<file path="src/rtl/cpu_ctrl_pkg.sv">
// Shared constants, FSM encoding and control-bundle helpers for the pipeline
// stall/flush sequencer.
package cpu_ctrl_pkg;

  localparam int REG_ADDR_W         = 3;
  localparam int WORD_W             = 19;
  localparam int MDU_MAX_CYCLES_DEF = 16;

  typedef logic [0:0] ctrl_state_t;

  localparam ctrl_state_t RUN      = 1'b0;
  localparam ctrl_state_t MDU_BUSY = 1'b1;

  typedef struct packed {
    logic pc_write;
    logic if_id_write;
    logic if_id_flush;
    logic id_ex_flush;
    logic pipe_freeze;
    logic mdu_wb;
  } ctrl_out_t;

  // Canned enable/flush combinations, one per pipeline situation.
  localparam ctrl_out_t CTRL_RESET  = '{pc_write: 1'b0, if_id_write: 1'b0, if_id_flush: 1'b1,
                                        id_ex_flush: 1'b1, pipe_freeze: 1'b0, mdu_wb: 1'b0};
  localparam ctrl_out_t CTRL_FREEZE = '{pc_write: 1'b0, if_id_write: 1'b0, if_id_flush: 1'b0,
                                        id_ex_flush: 1'b0, pipe_freeze: 1'b1, mdu_wb: 1'b0};
  localparam ctrl_out_t CTRL_BRANCH = '{pc_write: 1'b1, if_id_write: 1'b1, if_id_flush: 1'b1,
                                        id_ex_flush: 1'b1, pipe_freeze: 1'b0, mdu_wb: 1'b0};
  localparam ctrl_out_t CTRL_BUBBLE = '{pc_write: 1'b0, if_id_write: 1'b0, if_id_flush: 1'b0,
                                        id_ex_flush: 1'b1, pipe_freeze: 1'b0, mdu_wb: 1'b0};
  localparam ctrl_out_t CTRL_RUN    = '{pc_write: 1'b1, if_id_write: 1'b1, if_id_flush: 1'b0,
                                        id_ex_flush: 1'b0, pipe_freeze: 1'b0, mdu_wb: 1'b0};

  function automatic logic [15:0] sat_inc16(input logic [15:0] value, input logic en);
    if (en && (value != 16'hFFFF)) begin
      return value + 16'd1;
    end
    return value;
  endfunction

endpackage

</file>
<file path="src/rtl/mdu_timer.sv">
// Busy-cycle counter for the multiply/divide unit: clear on issue, hold while
// frozen or idle, and flag the cycle that would be the last allowed one.
module mdu_timer #(
  parameter int MAX_CYCLES = 16,
  parameter int CNT_W      = 5
) (
  input  logic clk,
  input  logic rst_n,
  input  logic clear,
  input  logic hold,
  output logic tc
);

  localparam logic [CNT_W-1:0] TC_VAL  = CNT_W'(MAX_CYCLES - 1);
  localparam logic [CNT_W-1:0] MAX_VAL = CNT_W'(MAX_CYCLES);

  logic [CNT_W-1:0] count;

  // Saturates at MAX_CYCLES so a stray enable after timeout never wraps.
  always_ff @(posedge clk or negedge rst_n) begin
    if (!rst_n) begin
      count <= '0;
    end else if (clear) begin
      count <= '0;
    end else if (!hold && (count != MAX_VAL)) begin
      count <= count + CNT_W'(1);
    end
  end

  assign tc = !hold && (count == TC_VAL);

endmodule

</file>
<file path="src/rtl/pipeline_ctrl.sv">
// Stall/flush sequencer for the 5-stage pipeline: merges hazard, branch,
// memory wait and MDU handshake. Define PIPE_CTRL_PERF_EN for perf counters.
module pipeline_ctrl
  import cpu_ctrl_pkg::*;
#(
  parameter int MDU_MAX_CYCLES = MDU_MAX_CYCLES_DEF
) (
  input  logic clk,
  input  logic rst_n,
  input  logic hazard,
  input  logic branch_taken,
  input  logic mem_busy,
  input  logic ID_mdu,
  input  logic mdu_done,
  output logic PCwrite,
  output logic IF_IDwrite,
  output logic IF_IDflush,
  output logic ID_EXflush,
  output logic pipe_freeze,
  output logic mdu_start,
  output logic mdu_wb,
  output logic mdu_err
`ifdef PIPE_CTRL_PERF_EN
  ,
  output logic [15:0] perf_stall,
  output logic [15:0] perf_flush,
  output logic [15:0] perf_freeze
`endif
);

  localparam int CNT_W = $clog2(MDU_MAX_CYCLES + 1);

  ctrl_state_t state;
  ctrl_state_t state_nxt;
  ctrl_out_t   ctrl;
  logic        done_pend;
  logic        mdu_err_q;
  logic        mdu_start_q;
  logic        issue;
  logic        complete;
  logic        timeout;
  logic        cnt_tc;
  logic        cnt_hold;

  // A wrong-path or hazard-stalled MDU op must not start the unit.
  assign issue    = (state == RUN) && !mem_busy && !branch_taken && !hazard && ID_mdu;
  assign complete = (state == MDU_BUSY) && !mem_busy && (mdu_done || done_pend);
  assign timeout  = (state == MDU_BUSY) && cnt_tc && !complete;
  assign cnt_hold = mem_busy || (state != MDU_BUSY);

  mdu_timer #(
    .MAX_CYCLES (MDU_MAX_CYCLES),
    .CNT_W      (CNT_W)
  ) u_mdu_timer (
    .clk   (clk),
    .rst_n (rst_n),
    .clear (issue),
    .hold  (cnt_hold),
    .tc    (cnt_tc)
  );

  always_comb begin
    state_nxt = state;
    if (issue) begin
      state_nxt = MDU_BUSY;
    end else if (complete || timeout) begin
      state_nxt = RUN;
    end
  end

  // Reset forces the flush-everything bundle even before the first clock edge.
  always_comb begin
    ctrl = CTRL_RUN;
    if (!rst_n) begin
      ctrl = CTRL_RESET;
    end else if (mem_busy) begin
      ctrl = CTRL_FREEZE;
    end else if (state == MDU_BUSY) begin
      ctrl        = CTRL_BUBBLE;
      ctrl.mdu_wb = complete;
    end else if (branch_taken) begin
      ctrl = CTRL_BRANCH;
    end else if (hazard || ID_mdu) begin
      ctrl = CTRL_BUBBLE;
    end
  end

  always_ff @(posedge clk or negedge rst_n) begin
    if (!rst_n) begin
      state       <= RUN;
      done_pend   <= 1'b0;
      mdu_err_q   <= 1'b0;
      mdu_start_q <= 1'b0;
    end else begin
      state       <= state_nxt;
      mdu_start_q <= issue;
      mdu_err_q   <= mdu_err_q || timeout;
      if (complete) begin
        done_pend <= 1'b0;
      end else if ((state == MDU_BUSY) && mem_busy && mdu_done) begin
        done_pend <= 1'b1;
      end
    end
  end

  assign PCwrite     = ctrl.pc_write;
  assign IF_IDwrite  = ctrl.if_id_write;
  assign IF_IDflush  = ctrl.if_id_flush;
  assign ID_EXflush  = ctrl.id_ex_flush;
  assign pipe_freeze = ctrl.pipe_freeze;
  assign mdu_wb      = ctrl.mdu_wb;
  assign mdu_start   = mdu_start_q;
  assign mdu_err     = mdu_err_q;

`ifdef PIPE_CTRL_PERF_EN
  logic [15:0] stall_cnt;
  logic [15:0] flush_cnt;
  logic [15:0] freeze_cnt;
  logic        branch_flush;

  assign branch_flush = (state == RUN) && !mem_busy && branch_taken;

  always_ff @(posedge clk or negedge rst_n) begin
    if (!rst_n) begin
      stall_cnt  <= 16'd0;
      flush_cnt  <= 16'd0;
      freeze_cnt <= 16'd0;
    end else begin
      stall_cnt  <= sat_inc16(stall_cnt, !ctrl.pc_write && !mem_busy);
      flush_cnt  <= sat_inc16(flush_cnt, branch_flush);
      freeze_cnt <= sat_inc16(freeze_cnt, mem_busy);
    end
  end

  assign perf_stall  = stall_cnt;
  assign perf_flush  = flush_cnt;
  assign perf_freeze = freeze_cnt;
`endif

endmodule
</file>
<file path="config.mk">
export PLATFORM = ihp-sg13g2
export DESIGN_NAME = pipeline_ctrl
export DESIGN_NICKNAME = d
export VERILOG_FILES = /design/src/rtl/cpu_ctrl_pkg.sv /design/src/rtl/mdu_timer.sv /design/src/rtl/pipeline_ctrl.sv
export SDC_FILE = /design/constraint.sdc
export NUM_CORES = 1
export LEC_CHECK = 0
export ABC_AREA = 1
export BUFFER_PORTS_ARGS = -buffer_cell sg13g2_buf_4
export CAP_MARGIN = 20
export CORE_AREA = 24 24 87 90
export DETAILED_ROUTE_END_ITERATION = 7
export DIE_AREA = 0 0 111 114
export GPL_TIMING_DRIVEN = 1
export SYNTH_ARGS = -nofsm -noshare
export SYNTH_HDL_FRONTEND = slang
export SYNTH_SLANG_ARGS = --single-unit
</file>
<file path="constraint.sdc">
create_clock -name clk -period 0.8 [get_ports clk]
set_clock_uncertainty 0.05 [all_clocks]
set_input_delay 0.16 -clock clk [delete_from_list [all_inputs] [get_ports clk]]
set_output_delay 0.16 -clock clk [all_outputs]
set_load 0.02 [all_outputs]
</file>
==> metrics.csv, run 1 <==
metric;value;unit
start_util;24.4;%
hold-path-cell-count;4;
timing.max_slew.rel_slack;94.3;%
insertion_delay;0.16;ns
fin_total_pwr;1290;µW
rows;16;
cp_data_arrival_time;0.74;ns
final.min_clock_period;0.945;ns
timing.critical_path.from_type;register;
drt_wl_total;2140;µm
routed_via_density;5.00;
worstHoldEndpoint;mdu_err;
finalHoldWorstSlack;0.194;ns
leakage_power;0.155;µW
port-buffer-count;14;
ys_ff_latch;9;
critical_path.max_stage_delay;0.21;ns
root_buffer;buf_2;
area.growth.synth_to_final;51.5;%
clock-sinks;9;
rrSetupSlack;-0.12;ns
highest-signal-layer;Metal4;
ioPinCount;15;
ys_types;18;
drt_first_pass_iters;4;
detail_route.wl_per_cell;20.4;µm
worstPathRequired;0.59;ns
fin_area;1400;µm²
dpl.hpwl;1670;µm
postSynthCellCount;68;
final.period_utilization;118;%
final_layout_size_suffix_gt1_share;37.1;%
crit_path_top_delay_cell;dfrbpq_2;
first_pass_grt_wire_length;3280;µm
mostFrequentLayoutCell;buf_1;
ys_warn_count;1;
worstHoldStart;mdu_done;
drv_fanout;0;
cp_cell_sequence;inv_4 -> nor2_2 -> inv_4 -> nor3_2 -> buf_4;
wl_metal3;921;µm
cts_tree;done;
crit_path_end_kind;output port;
holdCritPathClass;input port to register;
gr-usage-all-layers;2.42;%
diodes;0;
ff2ff_path_depth;7;
syn_avg_cell_area;13.6;µm²
gp_congestion;0.549;
cts_hold_buf;0;
seq_area_frac_synth;47.6;%
wl_metal2;1160;µm
power.ir.vdd_worst;4.99;mV
htreeDepth;1;
grt-ovfl-total;0;
post_dp_cell_area;1250;µm²
num_vias;525;
rsz0062_at_grt;true;
worstReg2RegEnd;u_mdu_timer.count[2];
worst-slew-pin-transition;0.144;ns
dr_wl_metal4;64;µm
finalWorstSetupSlack;-0.145;ns
grt_antenna_before_repair;0;
drv_slew;0;
n_tap_cell;0;
power_density;919;nW/µm²
max_cap_violations;0;
drt_drc;0;
cts_made_buffers;3;
die_footprint;12700;µm²
violations;setup timing;
crit_path_max_fanout;3;
syn-cell-area;927;µm²
first_global_vias;527;
layout.cells.most_common_list;16 x buf_1, 14 x buf_4, 12 x inv_1, 8 x dfrbpq_1, 7 x nand2_1;
drtIter0Drc;31;
timing.setup.critical_path_class;register to output port;
postSynthNetCount;75;
die_width;111;µm
outcome;complete, but fails checks;
clk_pin_slew_worst_paths;0.06;ns
timing.final.hold_violations;0;
setup_viol_count_final;9;
vertical_die_dimension;114;µm
grt_start_max_net_pins;6;
core_area;3800;µm²
finish.utilization;36.9;%
cpMostUsedCell;inv_4;
maxClockFrequency;1060;MHz
fin_nets;113;
clock_path_buffers;2;
drtAntennaViolNets;0;
reg_to_reg_critical_path_startpoint;state;
==> cell type report <==
| class | count | area (µm²) |
|---|---|---|
| Clock buffer | 3 | 27.2 |
| Multi-Input combinational cell | 45 | 448 |
| Clock inverter | 1 | 5.44 |
| Sequential cell | 9 | 443 |
| Timing Repair Buffer | 34 | 399 |
| Inverter | 13 | 81.6 |
| Fill cell | 266 | 2400 |
==> cell families after synthesis <==
group,synth area share [%]
buffers and inverters,9.59
and+or+nand+nor,37.0
DFF,47.6
AOI/OAI and AO/OA,5.87
==> what timing repair did <==
action | in CTS | in global routing
pin swaps | 7 | 3
setup endpoints to repair | 11 | 12
gates resized for setup | 5 | 10
setup buffers | 2 | 3
==> state kept, by name, summed over array words and instances, names as in the netlist <==
| name | count |
|---|---|
| u_mdu_timer.count | 5 |
| mdu_start | 1 |
| mdu_err | 1 |
| state | 1 |
| done_pend | 1 |
==> synth_stat cells (all sizes together) <==
master  number  share of area, %
buf          1              0.78
nor2        10               8.6
nor2b        2               2.0
o21ai        2               2.0
nor3         9               9.6
inv         13               8.8
nand2b       3               3.5
dfrbpq       9                48
a21oi        4               3.9
nand2       10               8.2
nand4        1               1.2
and2         1              0.98
nand3        3               2.9
==> routing by layer <==
metal	GRT usage (%)	up-vias
Metal2	6.02	223
Metal1	-	292
Metal3	3.95	10
Metal5	0	-
Metal4	0	0
==> worst max-delay path by stage <==
stage	end	slack, ns	startpoint
after CTS	IF_IDflush	-0.15	state
final	mdu_wb	-0.15	state
after global routing	IF_IDflush	-0.20	state
after detailed placement	u_mdu_timer.count[4]	-0.05	u_mdu_timer.count[1]
after global placement	ID_EXflush	-0.04	ID_mdu
after floorplan	PCwrite	-0.04	state
==> where the power goes <==
group / switching, µW / internal, µW / total (µW)
Clock: 94.6 / 78.2 / 173
Sequential: 32.5 / 737 / 769
Combinational: 181 / 167 / 348
==> through the flow <==
step	TNS (ns)	cells	worst slack, ns
CTS	-0.959	102	-0.146
global route	-1.61	105	-0.203
detailed placement	-0.423	96	-0.0491
global placement	-0.201	96	-0.0434
finish	-0.931	105	-0.145
floorplan	-0.0403	68	-0.0403
==> critical path, delay by kind of cell (launching register included) <==
kind / cells / cell delay [ns]
buffers and inverters: 3 / 0.20
and+or+nand+nor: 2 / 0.17
DFF: 1 / 0.21
Power figures use the tool's default switching activity.
==> run 2: changes to the inputs <==
- CORE_AREA: 24 24 87 90 -> 18 18 81 84
- DIE_AREA: 0 0 111 114 -> 0 0 99 102
- PLACE_DENSITY: not set -> 0.39
==> run 2 against run 1 <==
Effect of this change:
- the flow still finishes with violations (setup timing)
- global-route usage rose by 0.75 points
- first-iteration DRC count shrank 61%
- sequential power hardly changed
- via count shrank 5.3%
- clock power about the same
- sequential share of layout area up 0.75 points
- flip-flop and latch count unchanged
- non-clock buffer count is 4 lower
- critical path type unchanged
- critical endpoint is now PCwrite
==> metrics.csv, run 2 (synthesized netlist as in run 1, its figures left out) <==
metric;value;unit
finalWorstSetupSlack;-0.110;ns
first_global_vias;569;
crit_path_max_fanout;3;
pre_cts_slack;-0.0587;ns
port-buffer-count;14;
drt_drc;0;
leakage_power;0.171;µW
violations;setup timing;
clock_path_buffers;2;
clk_pin_slew_worst_paths;0.06;ns
outcome;complete, but fails checks;
grt-ovfl-total;0;
timing.final.hold_violations;0;
holdCritPathClass;input port to asynchronous set/reset pin;
gp_congestion;0.518;
insertion_delay;0.16;ns
timing.setup.critical_path_class;register to output port;
dpl.hpwl;1590;µm
finalHoldWorstSlack;0.156;ns
cts_tree;done;
crit_path_top_delay_cell;dfrbpq_2;
core_area;4010;µm²
setup_viol_count_final;10;
n_tap_cell;0;
critical_path.max_stage_delay;0.21;ns
num_vias;497;
fin_area;1370;µm²
routed_via_density;4.92;
start_util;23.1;%
drtIter0Drc;12;
drt_first_pass_iters;4;
drv_fanout;0;
power.ir.vdd_worst;3.38;mV
grt_start_max_net_pins;8;
gr-usage-all-layers;3.17;%
root_buffer;buf_2;
final.period_utilization;114;%
grt_antenna_before_repair;0;
drtAntennaViolNets;0;
ioPinCount;15;
power_density;923;nW/µm²
cp_cell_sequence;inv_4 -> nand2_2 -> nor3_2 -> buf_4;
rsz0062_at_grt;true;
largest_register_ffs;5;
drv_slew;0;
clock-sinks;9;
rrSetupSlack;-0.06;ns
die_footprint;10100;µm²
layout.cells.most_common_list;14 x buf_4, 12 x buf_1, 11 x inv_1, 8 x nor2_1, 8 x dfrbpq_1;
cp_data_arrival_time;0.70;ns
first_pass_grt_wire_length;3380;µm
final.min_clock_period;0.910;ns
final_layout_size_suffix_gt1_share;40.6;%
post_dp_cell_area;1240;µm²
worst-slew-pin-transition;0.202;ns
detail_route.wl_per_cell;18.9;µm
worstPathRequired;0.59;ns
max_cap_violations;0;
cts_made_buffers;3;
rows;17;
area.growth.synth_to_final;47.9;%
htreeDepth;1;
crit_path_end_kind;output port;
die_width;99;µm
diodes;0;
vertical_die_dimension;102;µm
top_register;u_mdu_timer.count;
drt_wl_total;1910;µm
mostFrequentLayoutCell;buf_4;
timing.max_slew.rel_slack;91.9;%
fin_nets;109;
timing.critical_path.from_type;register;
maxClockFrequency;1100;MHz
-- run 2: cell types whose count changed in the layout (fill, tap and decap cells not counted), sizes merged --
cell / delta
buf: -4
-- run 2: where the power goes --
part	internal, µW	total [µW]	switching [µW]
Clock	78.2	173	94.7
Sequential	737	771	34.1
Combinational	158	321	164
-- run 2: timing repair --
item                       4_1_cts  5_1_grt
setup endpoints to repair       11       14
resized for setup                7        8
cloned                           0        0
hold buffers                     0        0
setup buffers                    4        1
pin swaps                        5        1
-- run 2: final timing paths --
path | start | to | cells past startpoint
setup / recovery | state | PCwrite | 4
hold / removal | rst_n | u_mdu_timer.count[0] | 1
setup reg to reg | state | u_mdu_timer.count[3] | 7
hold reg to reg | mdu_err | mdu_err | 1
max in group asynchronous | rst_n | mdu_start | 2
min in group clk | mdu_done | mdu_err | 4
-- run 2: area by class of cell --
cell class	instances	area, µm²
fillers	277	2640
clock buffers	3	27.2
clock inverters	1	5.44
multi-input cells	45	457
flip-flops and latches	9	443
inverters	13	83.5
repair buffers	30	356
-- run 2: critical path: cells and delay by family, from the launching register on --
family,cells,cell delay [ns]
DFF,1,0.21
and+or+nand+nor,2,0.17
buffers and inverters,2,0.16
-- run 2: per-stage QoR --
stage	instances	setup TNS (ns)	utilization, %	power, µW
after global placement	94	-0.281	30.8	1060
after floorplan	68	-0.0403	-	929
after global routing	101	-1.45	34.2	1350
after CTS	102	-0.936	33.1	1250
final	101	-0.679	34.2	1270
after detailed placement	94	-0.372	30.8	1050
-- run 2: metal layers --
layer | up-vias | routed length (µm) | track usage, %
Metal2 | 207 | 970 | 7.48
Metal1 | 288 | - | -
Metal4 | 0 | 4 | 0
Metal5 | - | 0 | 0
Metal3 | 2 | 936 | 5.39
==> run 3: changes to the inputs <==
- CTS_BUF_LIST: not set -> sg13g2_buf_4
- SYNTH_HIERARCHICAL: not set -> 1
==> run 3 against run 2 <==
Effect of this change:
- the run still ends with setup timing unresolved
- synthesized cell count decreased by 1.5%
- clock power increased by 45%
- sequential power increased by 14%
- critical path depth increased by 2
- first-iteration DRC count unchanged
- flip-flop and latch count unchanged
- count of clock-buffer cells in the layout unchanged
- core utilization increased by 1.6 points
- sequential share of layout area decreased by 1.5 points
- register-to-register slack got worse by 0.07 ns
- synthesized area decreased by 1.6%
- critical path type unchanged
- largest power group unchanged
- highest routed layer unchanged
==> metrics.csv, run 3 <==
metric;value;unit
synth.area.top_cells;dfrbpq_1 48%, inv_1 7.2%, nand2_1 7.2%, nand2_2 6.0%, nor2_1 5.6%;
clock_path_buffers;2;
timing.setup.critical_path_class;register to output port;
rrSetupSlack;-0.13;ns
power.ir.vdd_worst;15.0;mV
cell_internal_pwr;1220;µW
vertical_die_dimension;102;µm
finalHoldWorstSlack;0.140;ns
gr-usage-all-layers;3.27;%
place.detailed.instances;101;
synth_top_cell_by_area;dfrbpq_1;
yosys.area_share.simple;35.6;%
holdCritPathClass;input port to asynchronous set/reset pin;
crit_path_top_delay_cell;dfrbpq_2;
first_pass_grt_wire_length;3590;µm
dominant_combinational_cell_family_by_area_after_synthesis;simple AND/OR/NAND/NOR gates;
synthXorXnorAreaFrac;0;%
gp_congestion;0.485;
cts_made_buffers;3;
timing.final.hold_violations;0;
switching_power;429;µW
fin_nets;117;
grt_antenna_before_repair;0;
htreeDepth;1;
violations;setup timing;
crit_path_end_kind;output port;
final_layout_size_suffix_gt1_share;42.2;%
layout.cells.most_common_list;20 x buf_1, 17 x buf_4, 10 x inv_1, 8 x nand2_1, 8 x dfrbpq_1;
cp_cell_sequence;inv_4 -> buf_8 -> nand2b_1 -> buf_1 -> o21ai_1 -> buf_4;
insertion_delay;0.17;ns
drv_fanout;0;
p_seq_share;53.5;%
finalWorstSetupSlack;-0.228;ns
routed_via_density;4.64;
critical_path.max_stage_delay;0.20;ns
drt_wl_total;1900;µm
n_fill_cell;269;
grt_start_max_net_pins;9;
seq_area_frac_synth;48.3;%
leakage_power;0.169;µW
final-seq-area;443;µm²
drtAntennaViolNets;0;
largest_register_ffs;5;
crit_path_max_fanout;3;
final.period_utilization;128;%
grt-ovfl-total;0;
yosys_most_used_dff;dfrbpq_1;
setup_viol_count_final;13;
clk_pin_slew_worst_paths;0.04;ns
die_footprint;10100;µm²
maxClockFrequency;973;MHz
p_sw_share;26.0;%
n_tap_cell;0;
yosys.cell_count.top_type;inv_1;
timing.critical_path.from_type;register;
ys_warn_count;4;
drt_drc;0;
worst-slew-pin-transition;0.147;ns
ys_types;17;
postSynthNetCount;74;
rows;17;
cp_data_arrival_time;0.82;ns
final.min_clock_period;1.03;ns
drtIter0Drc;12;
reg_to_reg_critical_path_startpoint;state;
top_register;u_mdu_timer/count;
num_vias;506;
worstPathRequired;0.59;ns
power_density;1150;nW/µm²
share_comb_of_total_power;31.4;%
pre_cts_slack;-0.131;ns
ff2ff_path_depth;11;
timing.max_slew.rel_slack;94.2;%
synth_compound_gate_area_share;4.97;%
first_global_vias;596;
max_cap_violations;0;
finish.utilization;35.8;%
drt_first_pass_iters;4;
clock-sinks;9;
cts_tree;done;
worstReg2RegEnd;u_mdu_timer/count[4];
dpl.hpwl;1520;µm
start_util;22.8;%
syn_avg_cell_area;13.6;µm²
power.share.clock;15.1;%
mostFrequentLayoutCell;buf_1;
syn-cell-area;913;µm²
ioPinCount;15;
port-buffer-count;14;
rsz0062_at_grt;true;
core_area;4010;µm²
diodes;0;
root_buffer;buf_4;
die_width;99;µm
drv_slew;0;
synth.top_cells.by_count;12 x inv_1, 9 x dfrbpq_1, 9 x nand2_1, 7 x nor2_1, 5 x nand2_2;
area.growth.synth_to_final;57.5;%
layoutNonFillerInstCount;109;
synth_top_area_share;48.3;%
postSynthCellCount;67;
synth_mux_area_share;0;%
outcome;complete, but fails checks;
area_used_by_multi_input_combinational_logic;415;µm²
detail_route.wl_per_cell;17.5;µm
ys_ff_latch;9;
-- run 3: per-stage QoR --
stage,cell area [µm²],TNS [ns],power [µW]
5_1_grt,1440,-2.44,1770
6_report,1440,-1.55,1650
3_3_place_gp,1280,-0.780,1310
2_1_floorplan,929,-0.335,1100
3_5_place_dp,1280,-0.760,1310
4_1_cts,1410,-1.77,1640
-- run 3: power groups by stage --
| stage | logic (µW) | registers (µW) | clock network (µW) |
|---|---|---|---|
| 2_1_floorplan | 228 | 877 | 0 |
| 3_5_place_dp | 415 | 891 | 0 |
| 5_1_grt | 590 | 899 | 285 |
| 6_report | 517 | 882 | 250 |
| 3_3_place_gp | 417 | 889 | 0 |
| 4_1_cts | 496 | 884 | 260 |
-- run 3: how the worst max path moves through the flow --
stage / from / end / depth (start not counted)
6_report: state / IF_IDflush / 6
3_3_place_gp: mem_busy / u_mdu_timer/count[4] / 11
2_1_floorplan: state / mdu_err / 10
3_5_place_dp: mem_busy / u_mdu_timer/count[4] / 11
5_1_grt: state / IF_IDflush / 6
4_1_cts: state / IF_IDflush / 6
-- run 3: what timing repair did --
item                                    in CTS  in global routing
resized for setup                           10                  7
gates cloned                                 0                  0
pin swaps                                    6                  4
setup buffers                                4                  1
endpoints found under the setup margin      13                 13
hold buffers                                 0                  0
-- run 3: layout make-up --
type	instances	area share, %
sequential	9	30.8
timing repair buffer	39	29.4
multi-input combinational	42	28.9
inverter	15	7.45
clock buffer	3	3.03
clock inverter	1	0.379
-- run 3: worst max-delay path: cells and delay by family (launching register included) --
kind                   cells  cell delay [ns]
AOI/OAI and AO/OA          1             0.09
buffers and inverters      4             0.31
and+or+nand+nor            1             0.06
DFF                        1             0.20
-- run 3: kinds of logic (layout without fill, tap and decap cells) --
| family | count (synthesis) | count (layout) |
|---|---|---|
| AO/OA/AOI/OAI | 5 | 5 |
| buffers and inverters | 16 | 58 |
| flip-flops | 9 | 9 |
| AND/OR/NAND/NOR | 37 | 37 |
-- run 3: layer usage --
metal | global-route usage (%) | wire, µm | share of wire [%]
Metal5 | 0 | 0 | 0
Metal4 | 0 | 23 | 1.2
Metal3 | 4.91 | 836 | 44
Metal2 | 8.56 | 1050 | 55
